File: config.mk
export PLATFORM = asap7
export DESIGN_NAME = tremolo_lfo_reader_flat
export DESIGN_NICKNAME = d
export VERILOG_FILES = /design/src/rtl/tremolo_lfo_reader_if.sv /design/src/rtl/tremolo_lfo_reader.sv /design/src/flat_wrapper.sv
export SDC_FILE = /design/constraint.sdc
export NUM_CORES = 1
export LEC_CHECK = 0
export ABC_CLOCK_PERIOD_IN_PS = 1460
export BUFFER_PORTS_ARGS = -buffer_cell BUFx2_ASAP7_75t_R
export CAP_MARGIN = 40
export CORE_ASPECT_RATIO = 0.6
export CORE_MARGIN = 1.5
export CORE_UTILIZATION = 40
export CORNER = TC
export DETAILED_ROUTE_END_ITERATION = 10
export PLACE_DENSITY = 0.56
export SKIP_CTS_REPAIR_TIMING = 1
export SKIP_LAST_GASP = 1
export SLEW_MARGIN = 20
export SYNTH_ARGS = -nofsm -noshare
export SYNTH_HDL_FRONTEND = slang
export SYNTH_SLANG_ARGS = --single-unit
export TNS_END_PERCENT = 10
File: constraint.sdc
# times in ps, capacitances in fF
create_clock -name clk_i -period 1460 [get_ports clk_i]
set_input_delay 146 -clock clk_i [delete_from_list [all_inputs] [get_ports clk_i]]
set_output_delay 146 -clock clk_i [all_outputs]
set_load 0.5 [all_outputs]
File: src/rtl/tremolo_lfo_reader_if.sv
// Bus bundle for the tremolo LFO reader: sample-rate control in, ROM read
// port, and the gain word out. The reader uses the slave modport; the
// environment (audio pipeline + ROM) uses the master modport.
interface tremolo_lfo_reader_if #(
    parameter int DWIDTH  = 16,
    parameter int AWIDTH  = 9,
    parameter int PHASE_W = 24
) ();
    logic               sample_tick_i;
    logic [PHASE_W-1:0] rate_i;
    logic [7:0]         depth_i;
    logic [AWIDTH-1:0]  rom_rdaddr_o;
    logic [DWIDTH-1:0]  rom_rddata_i;
    logic [DWIDTH-1:0]  gain_o;
    logic               gain_valid_o;

    modport slave (
        input  sample_tick_i, rate_i, depth_i, rom_rddata_i,
        output rom_rdaddr_o, gain_o, gain_valid_o
    );

    modport master (
        output sample_tick_i, rate_i, depth_i, rom_rddata_i,
        input  rom_rdaddr_o, gain_o, gain_valid_o
    );
endinterface

File: src/rtl/tremolo_lfo_reader.sv
// Tremolo LFO reader: phase accumulator stepped at the audio sample strobe,
// quarter-wave sine ROM lookup with quadrant symmetry, depth scaling into a
// unipolar gain word (all-ones = unity).
// Optional feature macro: TREMOLO_LFO_INTERP_EN -- linear interpolation
// between neighbouring ROM entries (second ROM read, latency 6 instead of 4).
module tremolo_lfo_reader #(
    parameter int DWIDTH  = 16,
    parameter int AWIDTH  = 9,
    parameter int PHASE_W = 24
) (
    input logic                   clk_i,
    input logic                   rst_ni,
    tremolo_lfo_reader_if.slave   bus
);
    localparam int FRAC_W = PHASE_W - 2 - AWIDTH;
    localparam logic [DWIDTH-1:0] FULL = '1;

`ifdef TREMOLO_LFO_INTERP_EN
    typedef enum logic [2:0] {IDLE, ADDR0, ADDR1, DATA1, INTERP, OUT} state_t;
`else
    typedef enum logic [1:0] {IDLE, ADDR, DATA, OUT} state_t;
`endif

    state_t             state;
    logic [PHASE_W-1:0] phase;
    logic [1:0]         q_r;
    logic [7:0]         depth_r;
    logic [DWIDTH-1:0]  m_r;
    logic [AWIDTH-1:0]  rdaddr_r;
    logic [DWIDTH-1:0]  gain_r;
    logic               gain_vld_r;

    assign bus.rom_rdaddr_o = rdaddr_r;
    assign bus.gain_o       = gain_r;
    assign bus.gain_valid_o = gain_vld_r;

    // Quadrant decode of the live phase: odd quadrants walk the table backwards.
    logic [1:0]        q_now;
    logic [AWIDTH-1:0] i_now;
    logic [AWIDTH-1:0] addr_now;
    always_comb begin
        q_now    = phase[PHASE_W-1 -: 2];
        i_now    = phase[PHASE_W-3 -: AWIDTH];
        addr_now = q_now[0] ? ~i_now : i_now;
    end

    // Signed sample -> unipolar u -> depth-scaled gain (product truncated, no saturation).
    logic signed [DWIDTH+1:0] s_val;
    logic [DWIDTH+1:0]        u_sum;
    logic [DWIDTH-1:0]        u_val;
    logic [DWIDTH+7:0]        atten;
    logic [DWIDTH-1:0]        gain_next;
    always_comb begin
        s_val     = q_r[1] ? -$signed({2'b00, m_r}) : $signed({2'b00, m_r});
        u_sum     = $unsigned(s_val) + {2'b00, FULL};
        u_val     = u_sum[DWIDTH:1];
        atten     = {8'd0, FULL - u_val} * {{DWIDTH{1'b0}}, depth_r};
        gain_next = FULL - atten[DWIDTH+7:8];
    end

`ifdef TREMOLO_LFO_INTERP_EN
    localparam int PW = DWIDTH + FRAC_W + 1;

    logic [FRAC_W-1:0]  frac_r;
    logic [DWIDTH-1:0]  m0_r;
    logic [DWIDTH-1:0]  m1_r;
    logic [AWIDTH-1:0]  nb_addr;
    logic signed [DWIDTH:0] diff;
    logic signed [PW-1:0]   prod;
    logic signed [PW-1:0]   interp_sum;

    // Neighbour entry in the direction the quadrant walks, clamped at the table ends.
    always_comb begin
        if (!q_r[0])
            nb_addr = (&rdaddr_r) ? rdaddr_r : rdaddr_r + {{(AWIDTH-1){1'b0}}, 1'b1};
        else
            nb_addr = (rdaddr_r == '0) ? rdaddr_r : rdaddr_r - {{(AWIDTH-1){1'b0}}, 1'b1};
    end

    // m = m0 + ((m1-m0) * frac) >>> FRAC_W; the result always lands between m0 and m1.
    always_comb begin
        diff       = $signed({1'b0, m1_r}) - $signed({1'b0, m0_r});
        prod       = $signed({{(PW-DWIDTH-1){diff[DWIDTH]}}, diff})
                   * $signed({{(PW-FRAC_W){1'b0}}, frac_r});
        interp_sum = $signed({{(PW-DWIDTH){1'b0}}, m0_r}) + (prod >>> FRAC_W);
    end

    logic unused_interp;
    assign unused_interp = ^interp_sum[PW-1:DWIDTH];
`endif

    logic unused_bits;
    assign unused_bits = ^{u_sum[DWIDTH+1], u_sum[0], atten[7:0]};

    // Read sequencer: accepts a tick only in IDLE, drives the ROM address and registers the gain.
    always_ff @(posedge clk_i or negedge rst_ni) begin
        if (!rst_ni) begin
            state      <= IDLE;
            phase      <= '0;
            q_r        <= '0;
            depth_r    <= '0;
            m_r        <= '0;
            rdaddr_r   <= '0;
            gain_r     <= FULL;
            gain_vld_r <= 1'b0;
`ifdef TREMOLO_LFO_INTERP_EN
            frac_r     <= '0;
            m0_r       <= '0;
            m1_r       <= '0;
`endif
        end else begin
            gain_vld_r <= 1'b0;
            case (state)
                IDLE: begin
                    if (bus.sample_tick_i) begin
                        q_r      <= q_now;
                        depth_r  <= bus.depth_i;
                        phase    <= phase + bus.rate_i;
                        rdaddr_r <= addr_now;
`ifdef TREMOLO_LFO_INTERP_EN
                        frac_r   <= phase[FRAC_W-1:0];
                        state    <= ADDR0;
`else
                        state    <= ADDR;
`endif
                    end
                end
`ifdef TREMOLO_LFO_INTERP_EN
                ADDR0: begin
                    rdaddr_r <= nb_addr;
                    state    <= ADDR1;
                end
                ADDR1: begin
                    m0_r  <= bus.rom_rddata_i;
                    state <= DATA1;
                end
                DATA1: begin
                    m1_r  <= bus.rom_rddata_i;
                    state <= INTERP;
                end
                INTERP: begin
                    m_r   <= interp_sum[DWIDTH-1:0];
                    state <= OUT;
                end
`else
                ADDR: state <= DATA;
                DATA: begin
                    m_r   <= bus.rom_rddata_i;
                    state <= OUT;
                end
`endif
                OUT: begin
                    gain_r     <= gain_next;
                    gain_vld_r <= 1'b1;
                    state      <= IDLE;
                end
                default: state <= IDLE;
            endcase
        end
    end
endmodule

File: src/flat_wrapper.sv
// flat-port wrapper written by rule: the top's interface ports become plain ports
module tremolo_lfo_reader_flat 
#(
    parameter int DWIDTH  = 16,
    parameter int AWIDTH  = 9,
    parameter int PHASE_W = 24
)
  (clk_i, rst_ni, bus_sample_tick_i, bus_rate_i, bus_depth_i, bus_rom_rddata_i, bus_rom_rdaddr_o, bus_gain_o, bus_gain_valid_o);
  tremolo_lfo_reader_if #(.DWIDTH(DWIDTH), .AWIDTH(AWIDTH), .PHASE_W(PHASE_W)) bus_i ();
  input logic clk_i;
  input logic rst_ni;
  input wire logic [$bits(bus_i.sample_tick_i)-1:0] bus_sample_tick_i;
  input wire logic [$bits(bus_i.rate_i)-1:0] bus_rate_i;
  input wire logic [$bits(bus_i.depth_i)-1:0] bus_depth_i;
  input wire logic [$bits(bus_i.rom_rddata_i)-1:0] bus_rom_rddata_i;
  output wire logic [$bits(bus_i.rom_rdaddr_o)-1:0] bus_rom_rdaddr_o;
  output wire logic [$bits(bus_i.gain_o)-1:0] bus_gain_o;
  output wire logic [$bits(bus_i.gain_valid_o)-1:0] bus_gain_valid_o;
  assign bus_i.sample_tick_i = bus_sample_tick_i;
  assign bus_i.rate_i = bus_rate_i;
  assign bus_i.depth_i = bus_depth_i;
  assign bus_i.rom_rddata_i = bus_rom_rddata_i;
  assign bus_rom_rdaddr_o = bus_i.rom_rdaddr_o;
  assign bus_gain_o = bus_i.gain_o;
  assign bus_gain_valid_o = bus_i.gain_valid_o;
  tremolo_lfo_reader #(.DWIDTH(DWIDTH), .AWIDTH(AWIDTH), .PHASE_W(PHASE_W)) u_core (.clk_i(clk_i), .rst_ni(rst_ni), .bus(bus_i));
endmodule
==> results of run 1 <==
[synthesized netlist by cell type (2+ instances only)]
cell | instances | share of area [%]
MAJx2 | 31 | 3.3
AO31x2 | 3 | 0.57
BUFx2 | 35 | 2.1
OA21x2 | 35 | 2.9
XNOR2x1 | 5 | 0.71
NAND2x1 | 47 | 3.4
INVx1 | 196 | 7.0
OA22x2 | 4 | 0.48
AND2x2 | 36 | 2.6
OAI21x1 | 11 | 1.0
AOI21x1 | 6 | 0.57
XNOR2x2 | 72 | 9.4
AND3x1 | 18 | 1.3
NOR3x1 | 3 | 0.39
AND3x4 | 2 | 0.33
AO221x1 | 3 | 0.36
OR4x1 | 11 | 0.92
AND4x1 | 9 | 0.75
FAx1 | 90 | 15
AOI22x1 | 2 | 0.24
DFFASRHQNx1 | 77 | 24
OR3x1 | 19 | 1.4
OA211x2 | 9 | 0.86
AO22x1 | 3 | 0.32
XOR2x2 | 22 | 2.9
OR2x2 | 43 | 3.1
NOR2x1 | 133 | 9.5
AO21x1 | 58 | 4.1
[state kept, by name, summed over array words and instances, names as in the netlist]
name / cells
u_core.depth_r: 8
u_core.q_r: 1
u_core.phase: 24
u_core.m_r: 16
u_core.bus.gain_o: 16
u_core.state: 2
u_core.bus.gain_valid_o: 1
u_core.bus.rom_rdaddr_o: 9
[worst max-delay path, cell delays in order, from the launching register on]
cell and delay [ps]:
DFFASRHQNx1 89, INVx4 39, AO21x1 25, XNOR2x2 51, NOR2x1 29, FAx1 50
INVx1 21, FAx1 55, INVx1 25, FAx1 45, INVx1 20, FAx1 102
MAJx2 53, OA211x2 38, OR4x1 40, AO21x1 27, AO21x2 32, OAI21x1 38
XNOR2x1 31, AO21x1 21
[routing by layer]
metal	wire length, um	vias to the layer above	share of wire [%]
M1	-	3034	-
M2	1150	4733	47
M3	993	397	41
M4	207	70	8.6
M5	70	2	2.9
M6	0	0	0
M7	0	-	0
[layout make-up]
class	instances	area share, %
clock inverter	6	0.583
sequential	77	21.6
tie	77	2.50
multi-input combinational	681	60.8
clock buffer	9	1.17
tap	98	2.12
inverter	197	6.42
timing repair buffer	82	4.76
[path summary, 6_finish.rpt]
kind	from	endpoint	slack (ps)	cells after the start
min in group asynchronous	rst_ni	u_core.depth_r[4]	94	1
max in group asynchronous	rst_ni	u_core.phase[22]	1223	3
hold reg to reg	u_core.bus.rom_rdaddr_o[5]	u_core.bus.rom_rdaddr_o[5]	71	2
hold / removal	u_core.bus.rom_rdaddr_o[5]	u_core.bus.rom_rdaddr_o[5]	71	2
setup / recovery	u_core.q_r[1]	u_core.bus.gain_o[9]	600	19
setup reg to reg	u_core.q_r[1]	u_core.bus.gain_o[9]	600	19
[through the flow]
step / cell area, um^2 / instances / utilization [%] / setup WS [ps] / hold WS, ps
final: 135 / 1227 / 45.2 / 600 / 71.4
after global routing: 135 / 1227 / 45.2 / 565 / 72.9
after CTS: 135 / 1225 / 45.1 / 605 / 71.7
after detailed placement: 132 / 1210 / 44.3 / 597 / 71.1
after global placement: 132 / 1209 / 44.2 / 604 / 72.1
after floorplan: 126 / 1068 / - / 652 / 69.0
[logic make-up after synthesis]
kind of cell             count (synthesis)  synth area share, %
adder cells (fa/ha/maj)                121                 18.3
XOR/XNOR                                99                 13.0
other                                    1               0.0357
flip-flops                              77                 23.8
buffers and inverters                  233                 9.21
AO/OA/AOI/OAI                          137                 11.8
AND/OR/NAND/NOR                        324                 23.8
==> metrics.txt, run 1 <==
status=complete, no violations; largest net degree at the start of global routing=38; Worst Path Max Fanout=19; Hold Path Class=reg2reg; Max-slew headroom=32.9%; Required @ worst endpoint=1499 ps; Die X-Extent=25.6 um; GRT Overall Usage=7.13%; row count=49; H-tree Lvls=3; fraction of layout cells with a size suffix above 1=31.8%; Seq/Total Area, Yosys=23.8%; Slew Limit Fails=0; Final Wtd Congestion=0.578; antenna-violating nets left=0; Max Fclk=1160 MHz; Wirelength per Cell=1.97 um; CP arrival=899 ps; Synth Instances=992; Mean Syn Cell Area=0.124 um^2; grt M3 use=11.3%; final net count=1266; Syn. warnings=1; CP endpoint kind=flip-flop; Final Cycle Share=58.9%; Die ar.=424 um^2; top_reg_cell synth=DFFASRHQNx1; Clk Latency, worst-skew pair=60 ps; commonest non-fill, non-tap cell in the layout=INVx1; Starting Density=41.1%; P&R area growth vs syn=10.1%; setup_tns=0 ps; ys async rst share=100%; Crit Path Category=reg2reg; Max-Cap Viols=0; Port Buffers=76; Worst Clk Skew=6.09 ps; vias per inst=6.71; via count=8236; CTS tree=done; drt first pass iters=4; Yosys cell types=37; cell area after synthesis=123 um^2; grt M4 use=2.55%; drt drc=0; gr busiest metal=M2; Final min period=860 ps; Worst-path clk slew=20 ps; Die H=16.6 um; DR iter-0 viols=231; Clock Root Buffer=BUFx8; vias in the first global route=7504; gr ovfl total=0; global-route wire length before repair=3890 um; WL final=2420 um; core footprint=299 um^2; Boundary Pins=77; crit path launch type=flip-flop; Fin. Hold Viols=0; #FFs+latches synth=77; most frequent cells in the layout=INVx1 (196), NOR2x1 (133), FAx1 (90); M2 GRT Util=19.8%; register area=29.2 um^2; Least-Margin Pin Slew=215 ps; HPWL Detailed=1960 um; # clock sinks=77; Diodes inserted=0; RSZ-0062 raised after global routing=no; Clock Tree Buf Depth=2; setup violators final=0; FILL cells=1645; footprint of the multi-input gates=82.1 um^2; cts bufs inserted=9
Power of run 1 is left out: the tool's default activity adds up to more than one toggle a clock period on the data nets, which glitch-free logic cannot reach.
==> inputs of run 2 (changes only) <==
--- a/config.mk
+++ b/config.mk
@@ -5,7 +5,7 @@
 export SDC_FILE = /design/constraint.sdc
 export NUM_CORES = 1
 export LEC_CHECK = 0
-export ABC_CLOCK_PERIOD_IN_PS = 1460
+export ABC_CLOCK_PERIOD_IN_PS = 760
 export BUFFER_PORTS_ARGS = -buffer_cell BUFx2_ASAP7_75t_R
 export CAP_MARGIN = 40
 export CORE_ASPECT_RATIO = 0.6
@@ -13,7 +13,7 @@
 export CORE_UTILIZATION = 40
 export CORNER = TC
 export DETAILED_ROUTE_END_ITERATION = 10
-export PLACE_DENSITY = 0.56
+export PLACE_DENSITY = 0.58
 export SKIP_CTS_REPAIR_TIMING = 1
 export SKIP_LAST_GASP = 1
 export SLEW_MARGIN = 20
==> constraint.sdc (replaced) <==
# times in ps, capacitances in fF
create_clock -name clk_i -period 760 [get_ports clk_i]
set_input_delay 76 -clock clk_i [delete_from_list [all_inputs] [get_ports clk_i]]
set_output_delay 76 -clock clk_i [all_outputs]
set_load 0.5 [all_outputs]
==> metrics.txt, run 2 (synthesis gave the netlist of run 1 again) <==
fraction of layout cells with a size suffix above 1=36.2% (+4.4 points); Hold Path Class=in2async; via count=8554 (+3.9%); CP arrival=824 ps (-75 ps); Worst-path clk slew=18 ps (-2 ps); Final min period=771 ps (-88.7 ps); Boundary Pins=77 (unchanged); antenna-violating nets left=0 (unchanged); cts bufs inserted=9 (unchanged); commonest non-fill, non-tap cell in the layout=INVx1; CTS tree=done; vias in the first global route=7656 (+2.0%); Wirelength per Cell=1.85 um (-6.3%); Required @ worst endpoint=813 ps (-686 ps); largest net degree at the start of global routing=47 (+24%); most frequent cells in the layout=INVx1 (196), NOR2x1 (133), FAx1 (90); final net count=1342 (+6.0%); CP endpoint kind=flip-flop; HPWL Detailed=2010 um (+2.6%); gr ovfl total=0 (unchanged); row count=49 (unchanged); Final WS setup=-11.0 ps (-611 ps); drt drc=0 (unchanged); Fin. Hold Viols=0 (unchanged); Worst Clk Skew=4.62 ps (-1.47 ps); DR iter-0 viols=178 (-23%); core footprint=299 um^2 (unchanged); Port Buffers=76 (unchanged); FF-to-FF setup slack=-11 ps (-611 ps); Max-Cap Viols=0 (unchanged); vias per inst=6.56 (-2.3%); Final Cycle Share=101% (+43 points); r2r startpoint=u_core.m_r[1]; Largest register FFs=24 (unchanged); Slew Limit Fails=0 (unchanged); status=finished with violations; GRT Overall Usage=7.12% (-0.012 points); # clock sinks=77 (unchanged); Crit Path Category=reg2reg; P&R area growth vs syn=15.8%; RSZ-0062 raised after global routing=yes; Biggest register=u_core.phase; Clock Tree Buf Depth=2 (unchanged); crit path launch type=flip-flop; failing checks=negative setup slack; Critical Path Start=u_core.m_r[1]; WL final=2410 um (-0.37%); H-tree Lvls=3 (unchanged); Least-Margin Pin Slew=175 ps (-39.6 ps); Clk Latency, worst-skew pair=58 ps (about the same); drt first pass iters=3 (-1); Worst Path Max Fanout=6 (-13); setup_tns=-55.9 ps (-55.9 ps); Die ar.=424 um^2 (unchanged); Diodes inserted=0 (unchanged); Final Wtd Congestion=0.576 (-0.29%); Max Fclk=1300 MHz (+12%); Max-slew headroom=45.2% (+12 points); setup violators final=7 (+7); Starting Density=41.1% (unchanged); Die X-Extent=25.6 um (unchanged); Clock Root Buffer=BUFx8; global-route wire length before repair=3920 um (+0.82%); Die H=16.6 um (unchanged)
==> run 2: changes by cell type in the layout (fill, tap and decap cells not counted), sizes merged <==
cell,change
BUF,+78
CKINVDC,-1
==> run 2: path summary, 6_finish.rpt <==
kind	end	cells after the start
worst max-delay path	u_core.bus.gain_o[11]	22
worst min-delay path	u_core.depth_r[1]	1
worst max register to register	u_core.bus.gain_o[11]	22
worst min register to register	u_core.bus.gain_o[8]	2
max in group asynchronous	u_core.bus.rom_rdaddr_o[7]	4
min in group clk_i	u_core.m_r[10]	2
==> run 2: through the flow <==
stage / util [%] / hold slack [ps] / setup WS [ps] / cells / area (um^2)
floorplan: - / 49.3 / -9.67 / 1068 / 126
global placement: 46.3 / 70.7 / -8.57 / 1277 / 138
detailed placement: 46.5 / 71.3 / -14.2 / 1279 / 139
CTS: 47.3 / 24.3 / -17.7 / 1295 / 141
global route: 47.6 / 25.6 / -45.0 / 1304 / 142
finish: 47.6 / 28.9 / -11.0 / 1304 / 142
==> run 2: layer usage <==
metal	track usage (%)	wire length, um	vias up
M1	-	-	3187
M2	20.0	1170	4892
M3	11.2	957	397
M4	2.53	214	78
M5	1.63	70	0
M6	0	0	0
M7	0	0	-
==> run 2: worst max-delay path: stages (launching register included) <==
cell,delay (ps)
DFFASRHQNx1,70
AND3x4,34
AND3x4,28
AND3x1,27
OR2x2,21
XNOR2x2,44
NOR2x1,20
FAx1,45
INVx1,19
FAx1,46
INVx1,20
FAx1,43
INVx1,19
FAx1,59
XNOR2x2,47
AO21x1,23
OR4x1,40
AO21x1,27
AO21x2,31
OAI21x1,33
BUFx3,28
NAND2x1,7
OA211x2,31
==> run 2: layout make-up <==
cell class                      instances  area [um^2]
Tie cell                               77         3.37
Sequential cell                        77         29.2
Multi-Input combinational cell        681         82.1
Tap cell                               98         2.86
Inverter                              197         8.66
Fill cell                            1616          157
Clock buffer                           11         1.95
Timing Repair Buffer                  158         13.4
Clock inverter                          5        0.510
Power of run 2 is left out for the same reason.
==> inputs of run 3 (changes only) <==
--- a/config.mk
+++ b/config.mk
@@ -10,11 +10,10 @@
 export CAP_MARGIN = 40
 export CORE_ASPECT_RATIO = 0.6
 export CORE_MARGIN = 1.5
-export CORE_UTILIZATION = 40
+export CORE_UTILIZATION = 56
 export CORNER = TC
 export DETAILED_ROUTE_END_ITERATION = 10
-export PLACE_DENSITY = 0.58
-export SKIP_CTS_REPAIR_TIMING = 1
+export PLACE_DENSITY = 0.77
 export SKIP_LAST_GASP = 1
 export SLEW_MARGIN = 20
 export SYNTH_ARGS = -nofsm -noshare
==> metrics.txt, run 3 (synthesis gave the netlist of run 1 again) <==
most used cell, CP=FAx1; Least-Margin Pin Slew=156 ps (-19.6 ps); GRT Overall Usage=9.14% (+2.0 points); DR iter-0 viols=294 (+65%); global-route wire length before repair=3840 um (-2.2%); Max-Cap Viols=0 (unchanged); failing checks=negative setup slack; WP buf/inv=5 (+1); status=finished with violations; Max Fclk=1300 MHz (about the same); Final WS setup=-10.9 ps (+0.144 ps); Die ar.=320 um^2 (-25%); Final Cycle Share=101% (about the same); P&R area growth vs syn=14.4%; CP arrival=835 ps (+11 ps); Port Buffers=76 (unchanged); core footprint=216 um^2 (-28%); cts bufs inserted=9 (unchanged); fraction of layout cells with a size suffix above 1=35.9% (-0.29 points); footprint of the multi-input gates=82.2 um^2 (about the same); Hold Path Class=in2async; register area=29.2 um^2 (unchanged); Starting Density=56.7% (+16 points); FILL cells=1187 (-27%); drt first pass iters=4 (+1); Final Core Density=64.9% (+17 points); CP max stage delay=72 ps (+2 ps); Die H=14.5 um (-13%); Largest register FFs=24 (unchanged); vias in the first global route=7963 (+4.0%); critical path cell sequence=AND3x4 -> AND3x4 -> AND3x1 -> OR2x2 -> XNOR2x2 -> NOR2x1 -> FAx1 -> INVx1 -> FAx1 -> INVx1 -> FAx1 -> INVx1 -> FAx1 -> BUFx3 -> XNOR2x2 -> AO21x1 -> OR4x1 -> AO21x1 -> AO21x2 -> OAI21x1 -> BUFx3 -> NAND2x1 -> OA211x2; commonest non-fill, non-tap cell in the layout=INVx1; WL final=2340 um (-2.9%); antenna-violating nets left=0 (unchanged); CTS Hold Bufs=0; vias per inst=6.73 (+2.7%); CP max-delay cell=DFFASRHQNx1; largest net degree at the start of global routing=62 (+32%); HPWL Detailed=1920 um (-4.5%); H-tree Lvls=3 (unchanged); crit-path leading delay family=simple AND/OR/NAND/NOR gates; Worst Path Max Fanout=6 (unchanged); Worst Clk Skew=6.16 ps (+1.54 ps); Clock Root Buffer=BUFx4; CTS tree=done; Final min period=771 ps (-0.144 ps); Final Wtd Congestion=0.581 (+0.89%); gr ovfl total=0 (unchanged); Clk Latency, worst-skew pair=68 ps (+10 ps); setup violators final=8 (+1); Slew Limit Fails=0 (unchanged); Worst-path clk slew=26 ps (+8 ps); Required @ worst endpoint=824 ps (+11 ps); row count=42 (-14%); CP endpoint kind=flip-flop; Die X-Extent=22.1 um (-14%); Clock Tree Buf Depth=2 (unchanged); most frequent cells in the layout=INVx1 (196), NOR2x1 (132), FAx1 (90); Fin. Hold Viols=0 (unchanged); crit path launch type=flip-flop; drt drc=0 (unchanged); Max-slew headroom=51.4% (+6.1 points); # clock sinks=77 (unchanged); Biggest register=u_core.phase; Boundary Pins=77 (unchanged); Wirelength per Cell=1.82 um (-1.3%); via count=8640 (+1.0%); Crit Path Category=reg2reg; RSZ-0062 raised after global routing=yes; final net count=1336 (-0.45%); Diodes inserted=0 (unchanged)
-- run 3: cell count changes in the layout (fill, tap and decap cells not counted), moves of 2 or more --
cell / before / now
INVx5: 0 / 2
BUFx8: 10 / 0
BUFx3: 77 / 71
BUFx4: 0 / 9
INVx6: 3 / 1
-- run 3: layout make-up --
| type | instances | share of cell area [%] |
|---|---|---|
| clock buffers | 11 | 0.852 |
| tie cells | 77 | 2.40 |
| repair buffers | 152 | 9.20 |
| flip-flops and latches | 77 | 20.8 |
| well taps | 84 | 1.75 |
| clock inverters | 4 | 0.281 |
| multi-input cells | 681 | 58.6 |
| inverters | 197 | 6.17 |
-- run 3: routing by layer --
layer | GRT usage, % | wire, um | share of wire [%] | vias up
M6 | 0 | 0 | 0 | 0
M4 | 2.83 | 296 | 13 | 71
M5 | 2.11 | 70 | 3.0 | 0
M1 | - | - | - | 3172
M7 | 0 | 0 | 0 | -
M2 | 24.8 | 968 | 41 | 4808
M3 | 15.5 | 1010 | 43 | 589
-- run 3: stage by stage --
stage / area, um^2 / worst slack (ps) / cells / hold WS [ps] / TNS, ps
2_1_floorplan: 126 / -9.67 / 1068 / 49.3 / -39.5
3_3_place_gp: 137 / -15.5 / 1255 / 71.5 / -21.4
3_5_place_dp: 137 / -24.9 / 1255 / 72.2 / -119
4_1_cts: 140 / -8.62 / 1279 / 9.50 / -39.5
5_1_grt: 140 / -44.7 / 1283 / 5.52 / -402
6_report: 140 / -10.9 / 1283 / 11.2 / -44.6
-- run 3: final timing paths --
path                                      startpoint                          to  slack [ps]  depth (start not counted)
worst max-delay path                   u_core.m_r[1]       u_core.bus.gain_o[11]         -11                         23
worst min-delay path                          rst_ni  u_core.bus.rom_rdaddr_o[1]          11                          1
worst max register to register         u_core.m_r[1]       u_core.bus.gain_o[11]         -11                         23
worst min register to register  u_core.bus.gain_o[0]        u_core.bus.gain_o[0]          71                          2
max in group asynchronous                     rst_ni              u_core.m_r[12]         608                          3
min in group clk_i               bus_rom_rddata_i[7]               u_core.m_r[7]          25                          2
-- run 3: repair_timing --
| item | in CTS | in global routing |
|---|---|---|
| endpoints found under the setup margin | 10 | 13 |
| setup buffers | 9 | 2 |
| resized for setup | 1 | 0 |
| pin swaps | 23 | 1 |
Power of run 3 is left out for the same reason.
